==> src/rtl/csa_resolver.sv <==
// Resolves a carry-save sum/carry pair into a binary result, CHUNK_W bits per cycle; out_valid rises DATA_W/CHUNK_W edges after accept.
// Backpressure: in_ready is high only in IDLE; result is held in DONE until out_ready, nothing is queued.
module csa_resolver #(
    parameter int DATA_W  = 16,
    parameter int CHUNK_W = 4
) (
    input  logic              clk,
    input  logic              rst_n,
    input  logic              in_valid,
    output logic              in_ready,
    input  logic [DATA_W-1:0] sum_in,
    input  logic [DATA_W-1:0] carry_in,
    output logic              out_valid,
    input  logic              out_ready,
    output logic [DATA_W-1:0] result,
    output logic              cout
);

    localparam int N     = DATA_W / CHUNK_W;
    localparam int IDX_W = (N > 1) ? $clog2(N) : 1;
    localparam logic [IDX_W-1:0] LAST_IDX = IDX_W'(N - 1);

    typedef enum logic [1:0] {
        IDLE = 2'd0,
        ADD  = 2'd1,
        DONE = 2'd2
    } state_t;

    state_t             state;
    state_t             state_nxt;
    logic [DATA_W-1:0]  sum_q;
    logic [DATA_W-1:0]  carry_q;
    logic [IDX_W-1:0]   idx;
    logic               chunk_cy;
    logic [CHUNK_W:0]   chunk_sum;
    logic               last_chunk;
    logic               accept;

    assign in_ready   = (state == IDLE);
    assign accept     = (state == IDLE) && in_valid;
    assign last_chunk = (idx == LAST_IDX);

    // One chunk of the ripple; the extra MSB is the carry into the next chunk.
    assign chunk_sum = {1'b0, sum_q[idx*CHUNK_W +: CHUNK_W]}
                     + {1'b0, carry_q[idx*CHUNK_W +: CHUNK_W]}
                     + {{CHUNK_W{1'b0}}, chunk_cy};

    always_ff @(posedge clk or negedge rst_n) begin
        if (!rst_n) begin
            state <= IDLE;
        end else begin
            state <= state_nxt;
        end
    end

    always_comb begin
        state_nxt = state;
        case (state)
            IDLE:    if (in_valid)   state_nxt = ADD;
            ADD:     if (last_chunk) state_nxt = DONE;
            DONE:    if (out_ready)  state_nxt = IDLE;
            default:                 state_nxt = IDLE;
        endcase
    end

    always_ff @(posedge clk or negedge rst_n) begin
        if (!rst_n) begin
            sum_q     <= '0;
            carry_q   <= '0;
            idx       <= '0;
            chunk_cy  <= 1'b0;
            result    <= '0;
            cout      <= 1'b0;
            out_valid <= 1'b0;
        end else begin
            if (accept) begin
                sum_q    <= sum_in;
                carry_q  <= carry_in;
                idx      <= '0;
                chunk_cy <= 1'b0;
            end
            if (state == ADD) begin
                result[idx*CHUNK_W +: CHUNK_W] <= chunk_sum[CHUNK_W-1:0];
                chunk_cy                       <= chunk_sum[CHUNK_W];
                if (last_chunk) begin
                    cout      <= chunk_sum[CHUNK_W];
                    out_valid <= 1'b1;
                end else begin
                    idx <= idx + IDX_W'(1);
                end
            end
            if ((state == DONE) && out_ready) begin
                out_valid <= 1'b0;
            end
        end
    end

endmodule

==> config.mk <==
export PLATFORM = ihp-sg13g2
export DESIGN_NAME = csa_resolver
export DESIGN_NICKNAME = d
export VERILOG_FILES = /design/src/rtl/csa_resolver.sv
export SDC_FILE = /design/constraint.sdc
export NUM_CORES = 1
export LEC_CHECK = 0
export BUFFER_PORTS_ARGS = -buffer_cell sg13g2_buf_2
export CAP_MARGIN = 20
export CORE_MARGIN = 24
export CORE_UTILIZATION = 59
export CTS_BUF_LIST = sg13g2_buf_16
export DETAILED_ROUTE_END_ITERATION = 12
export PLACE_DENSITY = 0.87
export SYNTH_ARGS = -nofsm -noshare
export SYNTH_HDL_FRONTEND = slang
export SYNTH_SLANG_ARGS = --single-unit
export TNS_END_PERCENT = 100
==> constraint.sdc <==
create_clock -name clk -period 3.9 [get_ports clk]
set_input_delay 0.78 -clock clk [delete_from_list [all_inputs] [get_ports clk]]
set_output_delay 0.78 -clock clk [all_outputs]
set_load 0.01 [all_outputs]
==> results of run 1 <==
## cells in the final DEF, fill, tap and decap left out
cell type,instances
o21ai_1,15
a22oi_1,3
nand2b_1,2
buf_2,54
mux2_1,46
buf_16,9
or3_1,1
nor3_1,4
xor2_1,1
xnor2_1,6
nor2_1,5
a21oi_1,2
dfrbpq_1,55
and2_1,1
mux4_1,8
nand2_1,10
a21oi_2,1
buf_1,16
inv_1,10
and3_1,1
or2_1,1
nor2b_1,1
a21o_1,2
## stage by stage
step / utilization / hold WS (ns) / instances / instance area (µm²) / setup WS [ns]
floorplan: - / 0.288 / 182 / 4530 / 2.38
global placement: 0.693 / 0.274 / 244 / 5030 / 1.92
detailed placement: 0.693 / 0.277 / 244 / 5030 / 1.89
CTS: 0.750 / 0.283 / 254 / 5450 / 2.04
global route: 0.750 / 0.302 / 254 / 5450 / 1.99
finish: 0.750 / 0.279 / 254 / 5450 / 2.04
## registers in the layout, indices dropped and copies added (netlist names)
register,flops
result,16
cout,1
chunk_cy,1
state,2
carry_q,16
out_valid,1
idx,2
sum_q,16
## worst max-delay path, stage by stage
cell,delay (ns)
buf_2,0.06
and2_1,0.20
buf_1,0.24
buf_1,0.20
buf_1,0.22
mux2_1,0.21
## worst paths after layout
check	depth (start not counted)	start	slack, ns	to
max	6	in_valid	2.04	carry_q[15]
max in group asynchronous	5	rst_n	2.16	carry_q[11]
max reg2reg	6	idx[0]	2.23	result[11]
min	2	result[3]	0.28	result[3]
min in group asynchronous	1	rst_n	0.83	sum_q[2]
min reg2reg	2	result[3]	0.28	result[3]
## layer usage
layer   vias up  global-route usage  wire, µm
Metal3       16              0.0948      3380
Metal1      842                   -         -
Metal4        0                   0        56
Metal5        -                   0         0
Metal2      672               0.137      3910
## final cells by class
cell class / instances / area [µm²]
clock buffer: 9 / 408
timing repair buffer: 70 / 606
sequential: 55 / 2690
inverter: 9 / 49.0
fill: 275 / 1820
clock inverter: 1 / 5.44
multi-input combinational: 110 / 1680
## logic make-up (layout without fill, tap and decap cells)
group | after synthesis | after routing
XOR/XNOR | 7 | 7
multiplexers | 54 | 54
flip-flops | 55 | 55
AO/OA/AOI/OAI | 23 | 23
AND/OR/NAND/NOR | 26 | 26
buffers and inverters | 17 | 89
==> results_dict.tcl, run 1 <==
set metrics [dict create \
    outcome "finished clean" \
    synth_flop_cell "dfrbpq_1" \
    timing.final.max_slew_violations 0 \
    yosys-top-cells-area "dfrbpq_1 (60%), mux2_1 (18%), mux4_1 (6.7%), o21ai_1 (3.0%), xnor2_1 (1.9%)" \
    finalWeightedCongestion 0.514 \
    synthMostInstantiatedCell "dfrbpq_1" \
    cp-end-kind "flop" \
    htree_num_levels 3 \
    synth_cell_types 23 \
    yosysWarnings 1 \
    synth.cell_area_um2 4530 \
    number_of_max_fanout_violations_in_the_final_report 0 \
    wl_per_cell_um 28.9 \
    tapCellCount 0 \
    max_clock_freq_ghz 0.536 \
    total_detailed_routing_wirelength_um 7350 \
    insertion_delay_ns 0.16 \
    main_combinational_cell_family_by_area_after_synthesis "multiplexers" \
    fp.coreArea_um2 7260 \
    io-pin-count 55 \
    worst_pin_slew_ns 0.362 \
    synth-seq-cells 55 \
    synth.cells.most_frequent "dfrbpq_1 (55), mux2_1 (46), o21ai_1 (15)" \
    vias_per_cell 6.02 \
    cts_repair_resize_count 0 \
    wire_length_of_the_first_global_routing_pass_um 11300 \
    post-cts-setup-buffer-count 0 \
    final.period_utilization 0.478 \
    detailed_placement_wirelength_estimate_um 6030 \
    setup.worst_path.class "input port to flop" \
    arrival_ns 1.90 \
    synth_area_per_cell_um2 24.9 \
    synth_largest_area_cell "dfrbpq_1" \
    remaining_drc_errors 0 \
    grt_antenna_before_repair 0 \
    accumulated_negative_setup_slack_ns 0 \
    setup_viol 0 \
    synth.area.mux_share 0.252 \
    drt_iter0_markers 71 \
    vias 1530 \
    globalRouteOverflowTotal 0 \
    die_w_um 136 \
    mappedNetlistNets 218 \
    maximum_fanout_encountered_on_the_critical_timing_path 8 \
    antenna-diode-count 0 \
    first_pass_detailed_route_iteration_total 4 \
    num_rows 22 \
    tritoncts "done" \
    data_required_time_at_the_worst_endpoint_ns 3.94 \
    critical_path.startpoint_type "input port" \
    synth_simple_gate_area_frac 0.0477 \
    grt_pass1_vias 1716 \
    finalClockSkew_ns 0.00414 \
    min_period_ns 1.86 \
    clock_sink_count 55 \
    path_clk_slew_ns 0.02 \
    rsz0062_at_grt "false" \
    syn_inst 182 \
    synthXorXnorAreaFrac 0.0224 \
    grt_util_all_layers 0.0568 \
    hold_violations 0 \
    ctsLongestPathBuffers 2 \
    die-height_um 136 \
    drtAntennaViolNets 0 \
    cts.hold.buffers_added 0 \
    portBuffers 54 \
    ys_seq_area_frac 0.595 \
    min-delay-path-class "flop to flop" \
    initial_standard_cell_utilization_of_the_core 0.623 \
    numCtsBuffers 9 \
    synthToLayoutAreaGrowth_pct 20.3 \
    layout.nets 291 \
    worst_slew_margin_rel 0.856 \
    die_area_um2 18400 \
    clock_tree.root_cell "buf_16" \
    pin_count_of_the_biggest_net_entering_global_routing 9 \
    max_cap_viol_count 0 \
    layout-drive-gt1-share 0.252 \
    synth-compound-area-share 0.0501 \
    netlist.area_leader.share 0.595 \
]
Power of run 1 is not shown: default switching activity piles up to over one toggle a cycle in this logic, so the estimate is an artifact.
==> inputs of run 2 (changes only) <==
--- a/config.mk
+++ b/config.mk
@@ -8,10 +8,10 @@
 export BUFFER_PORTS_ARGS = -buffer_cell sg13g2_buf_2
 export CAP_MARGIN = 20
 export CORE_MARGIN = 24
-export CORE_UTILIZATION = 59
+export CORE_UTILIZATION = 49
 export CTS_BUF_LIST = sg13g2_buf_16
 export DETAILED_ROUTE_END_ITERATION = 12
-export PLACE_DENSITY = 0.87
+export PLACE_DENSITY = 0.77
 export SYNTH_ARGS = -nofsm -noshare
 export SYNTH_HDL_FRONTEND = slang
 export SYNTH_SLANG_ARGS = --single-unit
==> constraint.sdc (replaced) <==
create_clock -name clk -period 1.63 [get_ports clk]
set_input_delay 0.326 -clock clk [delete_from_list [all_inputs] [get_ports clk]]
set_output_delay 0.326 -clock clk [all_outputs]
set_load 0.01 [all_outputs]
==> run 2 against run 1 <==
- utilization decreased by 12 points
- die area up 13%
- flip-flop and latch count did not move
- clock-buffer cell count unchanged
==> results_dict.tcl, run 2 (synthesized netlist as in run 1, its figures left out) <==
set metrics [dict create \
    final.period_utilization 0.927 \
    tapCellCount 0 \
    min_period_ns 1.51 \
    layout-drive-gt1-share 0.255 \
    cp-end-kind "flop" \
    global_route.peak_usage_layer "Metal2" \
    globalRouteOverflowTotal 0 \
    die_w_um 144 \
    accumulated_negative_setup_slack_ns 0 \
    detailed_placement_wirelength_estimate_um 6180 \
    total_detailed_routing_wirelength_um 7710 \
    die-height_um 144 \
    setup_viol 0 \
    numCtsBuffers 9 \
    layout_commonest_cell "buf_2" \
    fp.coreArea_um2 8710 \
    initial_standard_cell_utilization_of_the_core 0.520 \
    wl_metal2_um 4110 \
    pin_count_of_the_biggest_net_entering_global_routing 9 \
    groute.layer.metal2.usage 0.127 \
    drt_iter0_markers 70 \
    finalClockSkew_ns 0.00176 \
    area.sequential_um2 2690 \
    grt_pass1_vias 1718 \
    worst_slew_margin_rel 0.846 \
    synthToLayoutAreaGrowth_pct 21.2 \
    finalWeightedCongestion 0.538 \
    htree_num_levels 3 \
    route.metal3.wl_um 3560 \
    ctsLongestPathBuffers 2 \
    grt.metal3_usage 0.0819 \
    fillers 408 \
    min-delay-path-class "flop to flop" \
    path_clk_slew_ns 0.02 \
    multiInputGateArea_um2 1680 \
    worst_pin_slew_ns 0.386 \
    setup.worst_path.class "flop to flop" \
    io-pin-count 55 \
    grt_antenna_before_repair 0 \
    timing.final.max_slew_violations 0 \
    critical_path.max_stage_delay_ns 0.36 \
    timing.reg2reg.worst_path_depth 6 \
    vias_per_cell 5.99 \
    max_cap_viol_count 0 \
    layout.nets 296 \
    crit_chain "mux4_1 > a22oi_1 > a21o_1 > a21oi_1 > o21ai_1 > o21ai_1" \
    arrival_ns 1.54 \
    max_clock_freq_ghz 0.662 \
    remaining_drc_errors 0 \
    drtAntennaViolNets 0 \
    insertion_delay_ns 0.16 \
    clock_sink_count 55 \
    wl_per_cell_um 29.8 \
    hold_violations 0 \
    antenna-diode-count 0 \
    rsz0062_at_grt "false" \
    clock_tree.root_cell "buf_16" \
    tritoncts "done" \
    outcome "finished clean" \
    critical_path.startpoint_type "flop" \
    maximum_fanout_encountered_on_the_critical_timing_path 6 \
    die_area_um2 20800 \
    data_required_time_at_the_worst_endpoint_ns 1.66 \
    first_pass_detailed_route_iteration_total 4 \
    cts_repair_resize_count 0 \
    wire_length_of_the_first_global_routing_pass_um 11700 \
    grt_util_all_layers 0.0510 \
    portBuffers 54 \
    num_rows 24 \
    largest_registers "carry_q: 16 flops, result: 16 flops, sum_q: 16 flops" \
    final_cell_mix "buf_2 (56), dfrbpq_1 (55), mux2_1 (46), buf_1 (19), o21ai_1 (15)" \
    cp_slowest_cell "mux4_1" \
    vias 1552 \
    holdPathStages 2 \
    cell_repeated_most_along_the_worst_path "o21ai_1" \
    metal4_routing_resource_usage_after_global_routing 0 \
    detailroute.wirelength.metal4_um 41 \
    number_of_max_fanout_violations_in_the_final_report 0 \
]
## run 2: critical path, delay by kind of cell, from the launching register on
kind,cells,cell delay (ns)
flip-flops,1,0.31
AO/OA/AOI/OAI,5,0.73
multiplexers,1,0.36
## run 2: metal layers
metal / vias up / share of wire
Metal5: - / 0
Metal4: 0 / 0.0053
Metal1: 851 / -
Metal2: 687 / 0.53
Metal3: 14 / 0.46
## run 2: timing repair
item | in CTS | in global routing
endpoints found under the setup margin | 0 | 4
hold buffers | 0 | 0
setup buffers | 0 | 2
## run 2: cell type report
class                      count  area share
sequential                    55       0.491
multi-input combinational    110       0.307
timing repair buffer          75       0.118
clock inverter                 1    0.000992
inverter                       9     0.00893
clock buffer                   9      0.0744
## run 2: path summary, 6_finish.rpt
kind,from,to,slack [ns]
worst max-delay path,idx[0],result[3],0.12
min in group asynchronous,rst_n,sum_q[1],0.40
worst max register to register,idx[0],result[3],0.12
worst min register to register,result[11],result[11],0.29
worst min-delay path,result[11],result[11],0.29
max in group asynchronous,rst_n,result[12],0.72
## run 2: metrics by stage
stage	area, µm²	utilization	worst slack, ns	hold slack (ns)	cells
after floorplan	4530	-	0.303	0.288	182
after global routing	5490	0.630	0.0193	0.297	259
after CTS	5470	0.628	0.0841	0.286	257
after detailed placement	5060	0.581	0.102	0.279	247
after global placement	5060	0.581	0.185	0.273	247
final	5490	0.630	0.119	0.286	259
Power of run 2 is left out for the same reason.
==> inputs of run 3 (changes only) <==
--- a/config.mk
+++ b/config.mk
@@ -8,10 +8,10 @@
 export BUFFER_PORTS_ARGS = -buffer_cell sg13g2_buf_2
 export CAP_MARGIN = 20
 export CORE_MARGIN = 24
-export CORE_UTILIZATION = 49
+export CORE_UTILIZATION = 54
 export CTS_BUF_LIST = sg13g2_buf_16
 export DETAILED_ROUTE_END_ITERATION = 12
-export PLACE_DENSITY = 0.77
+export PLACE_DENSITY_LB_ADDON = 0.15
 export SYNTH_ARGS = -nofsm -noshare
 export SYNTH_HDL_FRONTEND = slang
 export SYNTH_SLANG_ARGS = --single-unit
==> constraint.sdc (replaced) <==
create_clock -name clk -period 1.5 [get_ports clk]
set_input_delay 0.3 -clock clk [delete_from_list [all_inputs] [get_ports clk]]
set_output_delay 0.3 -clock clk [all_outputs]
set_load 0.01 [all_outputs]
==> run 3 against run 2 <==
- critical path depth grew 2
- global-route usage grew 0.58 points
- routed wire length grew 2.2%
- fmax grew 3.2%
- die area shrank 6.2%
- via count grew 6.3%
- register-to-register slack lost 0.08 ns
- final cell count grew 3.1%
- critical path type unchanged
==> results_dict.tcl, run 3 (synthesized netlist as in run 1, its figures left out) <==
set metrics [dict create \
    outcome "finished clean" \
    globalRouteOverflowTotal 0 \
    numCtsBuffers 9 \
    drtAntennaViolNets 0 \
    antenna-diode-count 0 \
    rr_endpoint "result[3]" \
    tritoncts "done" \
    cts.hold.buffers_added 0 \
    final_cell_mix "buf_2 (64), dfrbpq_1 (54), mux2_1 (46), buf_1 (18), o21ai_1 (15)" \
    finalWeightedCongestion 0.544 \
    whs_endpoint "result[15]" \
    setup_viol 0 \
    fillers 343 \
    insertion_delay_ns 0.16 \
    finalClockSkew_ns 0.00448 \
    synthToLayoutAreaGrowth_pct 23.0 \
    grt_pass1_vias 1809 \
    worst_slew_margin_rel 0.901 \
    hold_violations 0 \
    worst_hold_startpoint "result[15]" \
    grt_antenna_before_repair 0 \
    vias 1649 \
    drt_iter0_markers 67 \
    holdPathStages 2 \
    min-delay-path-class "flop to flop" \
    io-pin-count 55 \
    r2r-start "idx[1]" \
    remaining_drc_errors 0 \
    timing.final.max_slew_violations 0 \
    htree_num_levels 3 \
    layout-drive-gt1-share 0.285 \
    largest_registers "carry_q: 16 flops, result: 16 flops, sum_q: 16 flops" \
    hold_slack_ns 0.291 \
    detailroute.wirelength.metal4_um 113 \
    wl_metal2_um 4170 \
    total_detailed_routing_wirelength_um 7880 \
    worst-r2r-setup-slack_ns 0.04 \
    maximum_fanout_encountered_on_the_critical_timing_path 6 \
    max_cap_viol_count 0 \
    num_rows 23 \
    layout_commonest_cell "buf_2" \
    wl_per_cell_um 29.5 \
    die_area_um2 19500 \
    final.period_utilization 0.976 \
    detailed_placement_wirelength_estimate_um 6550 \
    arrival_ns 1.50 \
    cp-end-kind "flop" \
    clock_sink_count 55 \
    worst_pin_slew_ns 0.247 \
    min_period_ns 1.46 \
    initial_standard_cell_utilization_of_the_core 0.571 \
    clock_tree.root_cell "buf_16" \
    route.metal3.wl_um 3590 \
    data_required_time_at_the_worst_endpoint_ns 1.54 \
    wire_length_of_the_first_global_routing_pass_um 12100 \
    layout.nets 304 \
    setup.worst_path.class "flop to flop" \
    path_clk_slew_ns 0.02 \
    number_of_max_fanout_violations_in_the_final_report 0 \
    ctsLongestPathBuffers 2 \
    portBuffers 54 \
    vias_per_cell 6.18 \
    critical_path.startpoint_type "flop" \
    die_w_um 140 \
    tapCellCount 0 \
    grt_util_all_layers 0.0568 \
    first_pass_detailed_route_iteration_total 4 \
    die-height_um 140 \
    fp.coreArea_um2 7930 \
    timing.reg2reg.worst_path_depth 8 \
    max_clock_freq_ghz 0.683 \
    pin_count_of_the_biggest_net_entering_global_routing 9 \
]
-- run 3: changes by cell type in the layout (fill, tap and decap cells not counted) --
cell and delta:
buf_2 +8, buf_1 -1, buf_4 +1, dfrbpq_1 -1, dfrbpq_2 +1
-- run 3: metal layers --
layer   up-vias  GRT usage  part of all wire
Metal1      872          -                 -
Metal2      757      0.137              0.53
Metal3       20     0.0947              0.46
Metal4        0          0             0.014
Metal5        -          0                 0
-- run 3: worst max-delay path, cell delays in order, from the launching register on --
cell and delay, ns:
dfrbpq_1 0.27, mux4_1 0.32, o21ai_1 0.15, buf_2 0.13
a21oi_2 0.07, a21o_1 0.13, o21ai_1 0.10, buf_2 0.12
o21ai_1 0.07
-- run 3: cell type report --
cell class,count,area [µm²],share of cell area
Timing Repair Buffer,83,726,0.130
Inverter,9,49.0,0.00880
Clock buffer,9,408,0.0733
Sequential cell,55,2700,0.484
Clock inverter,1,5.44,0.000978
Multi-Input combinational cell,110,1680,0.302
-- run 3: how the worst max path moves through the flow --
stage | slack [ns] | from | to
2_1_floorplan | 0.17 | idx[0] | result[11]
3_3_place_gp | 0.09 | idx[0] | result[3]
3_5_place_dp | 0.02 | idx[1] | result[11]
4_1_cts | 0.03 | idx[0] | result[3]
5_1_grt | -0.04 | idx[1] | result[11]
6_report | 0.04 | idx[1] | result[3]
-- run 3: what timing repair did --
item	4_1_cts	5_1_grt
setup buffers	0	4
endpoints found under the setup margin	0	13
gates resized for setup	0	3
-- run 3: per-stage QoR --
stage                     setup WS [ns]  instance area, µm²  utilization  setup TNS [ns]  std cells
after floorplan                   0.173                4530            -               0        182
after global placement           0.0939                5110        0.645               0        253
after detailed placement         0.0205                5110        0.645               0        253
after CTS                        0.0285                5520        0.697               0        263
after global routing            -0.0401                5570        0.702          -0.121        267
final                            0.0357                5570        0.702               0        267
Power of run 3 is left out for the same reason.
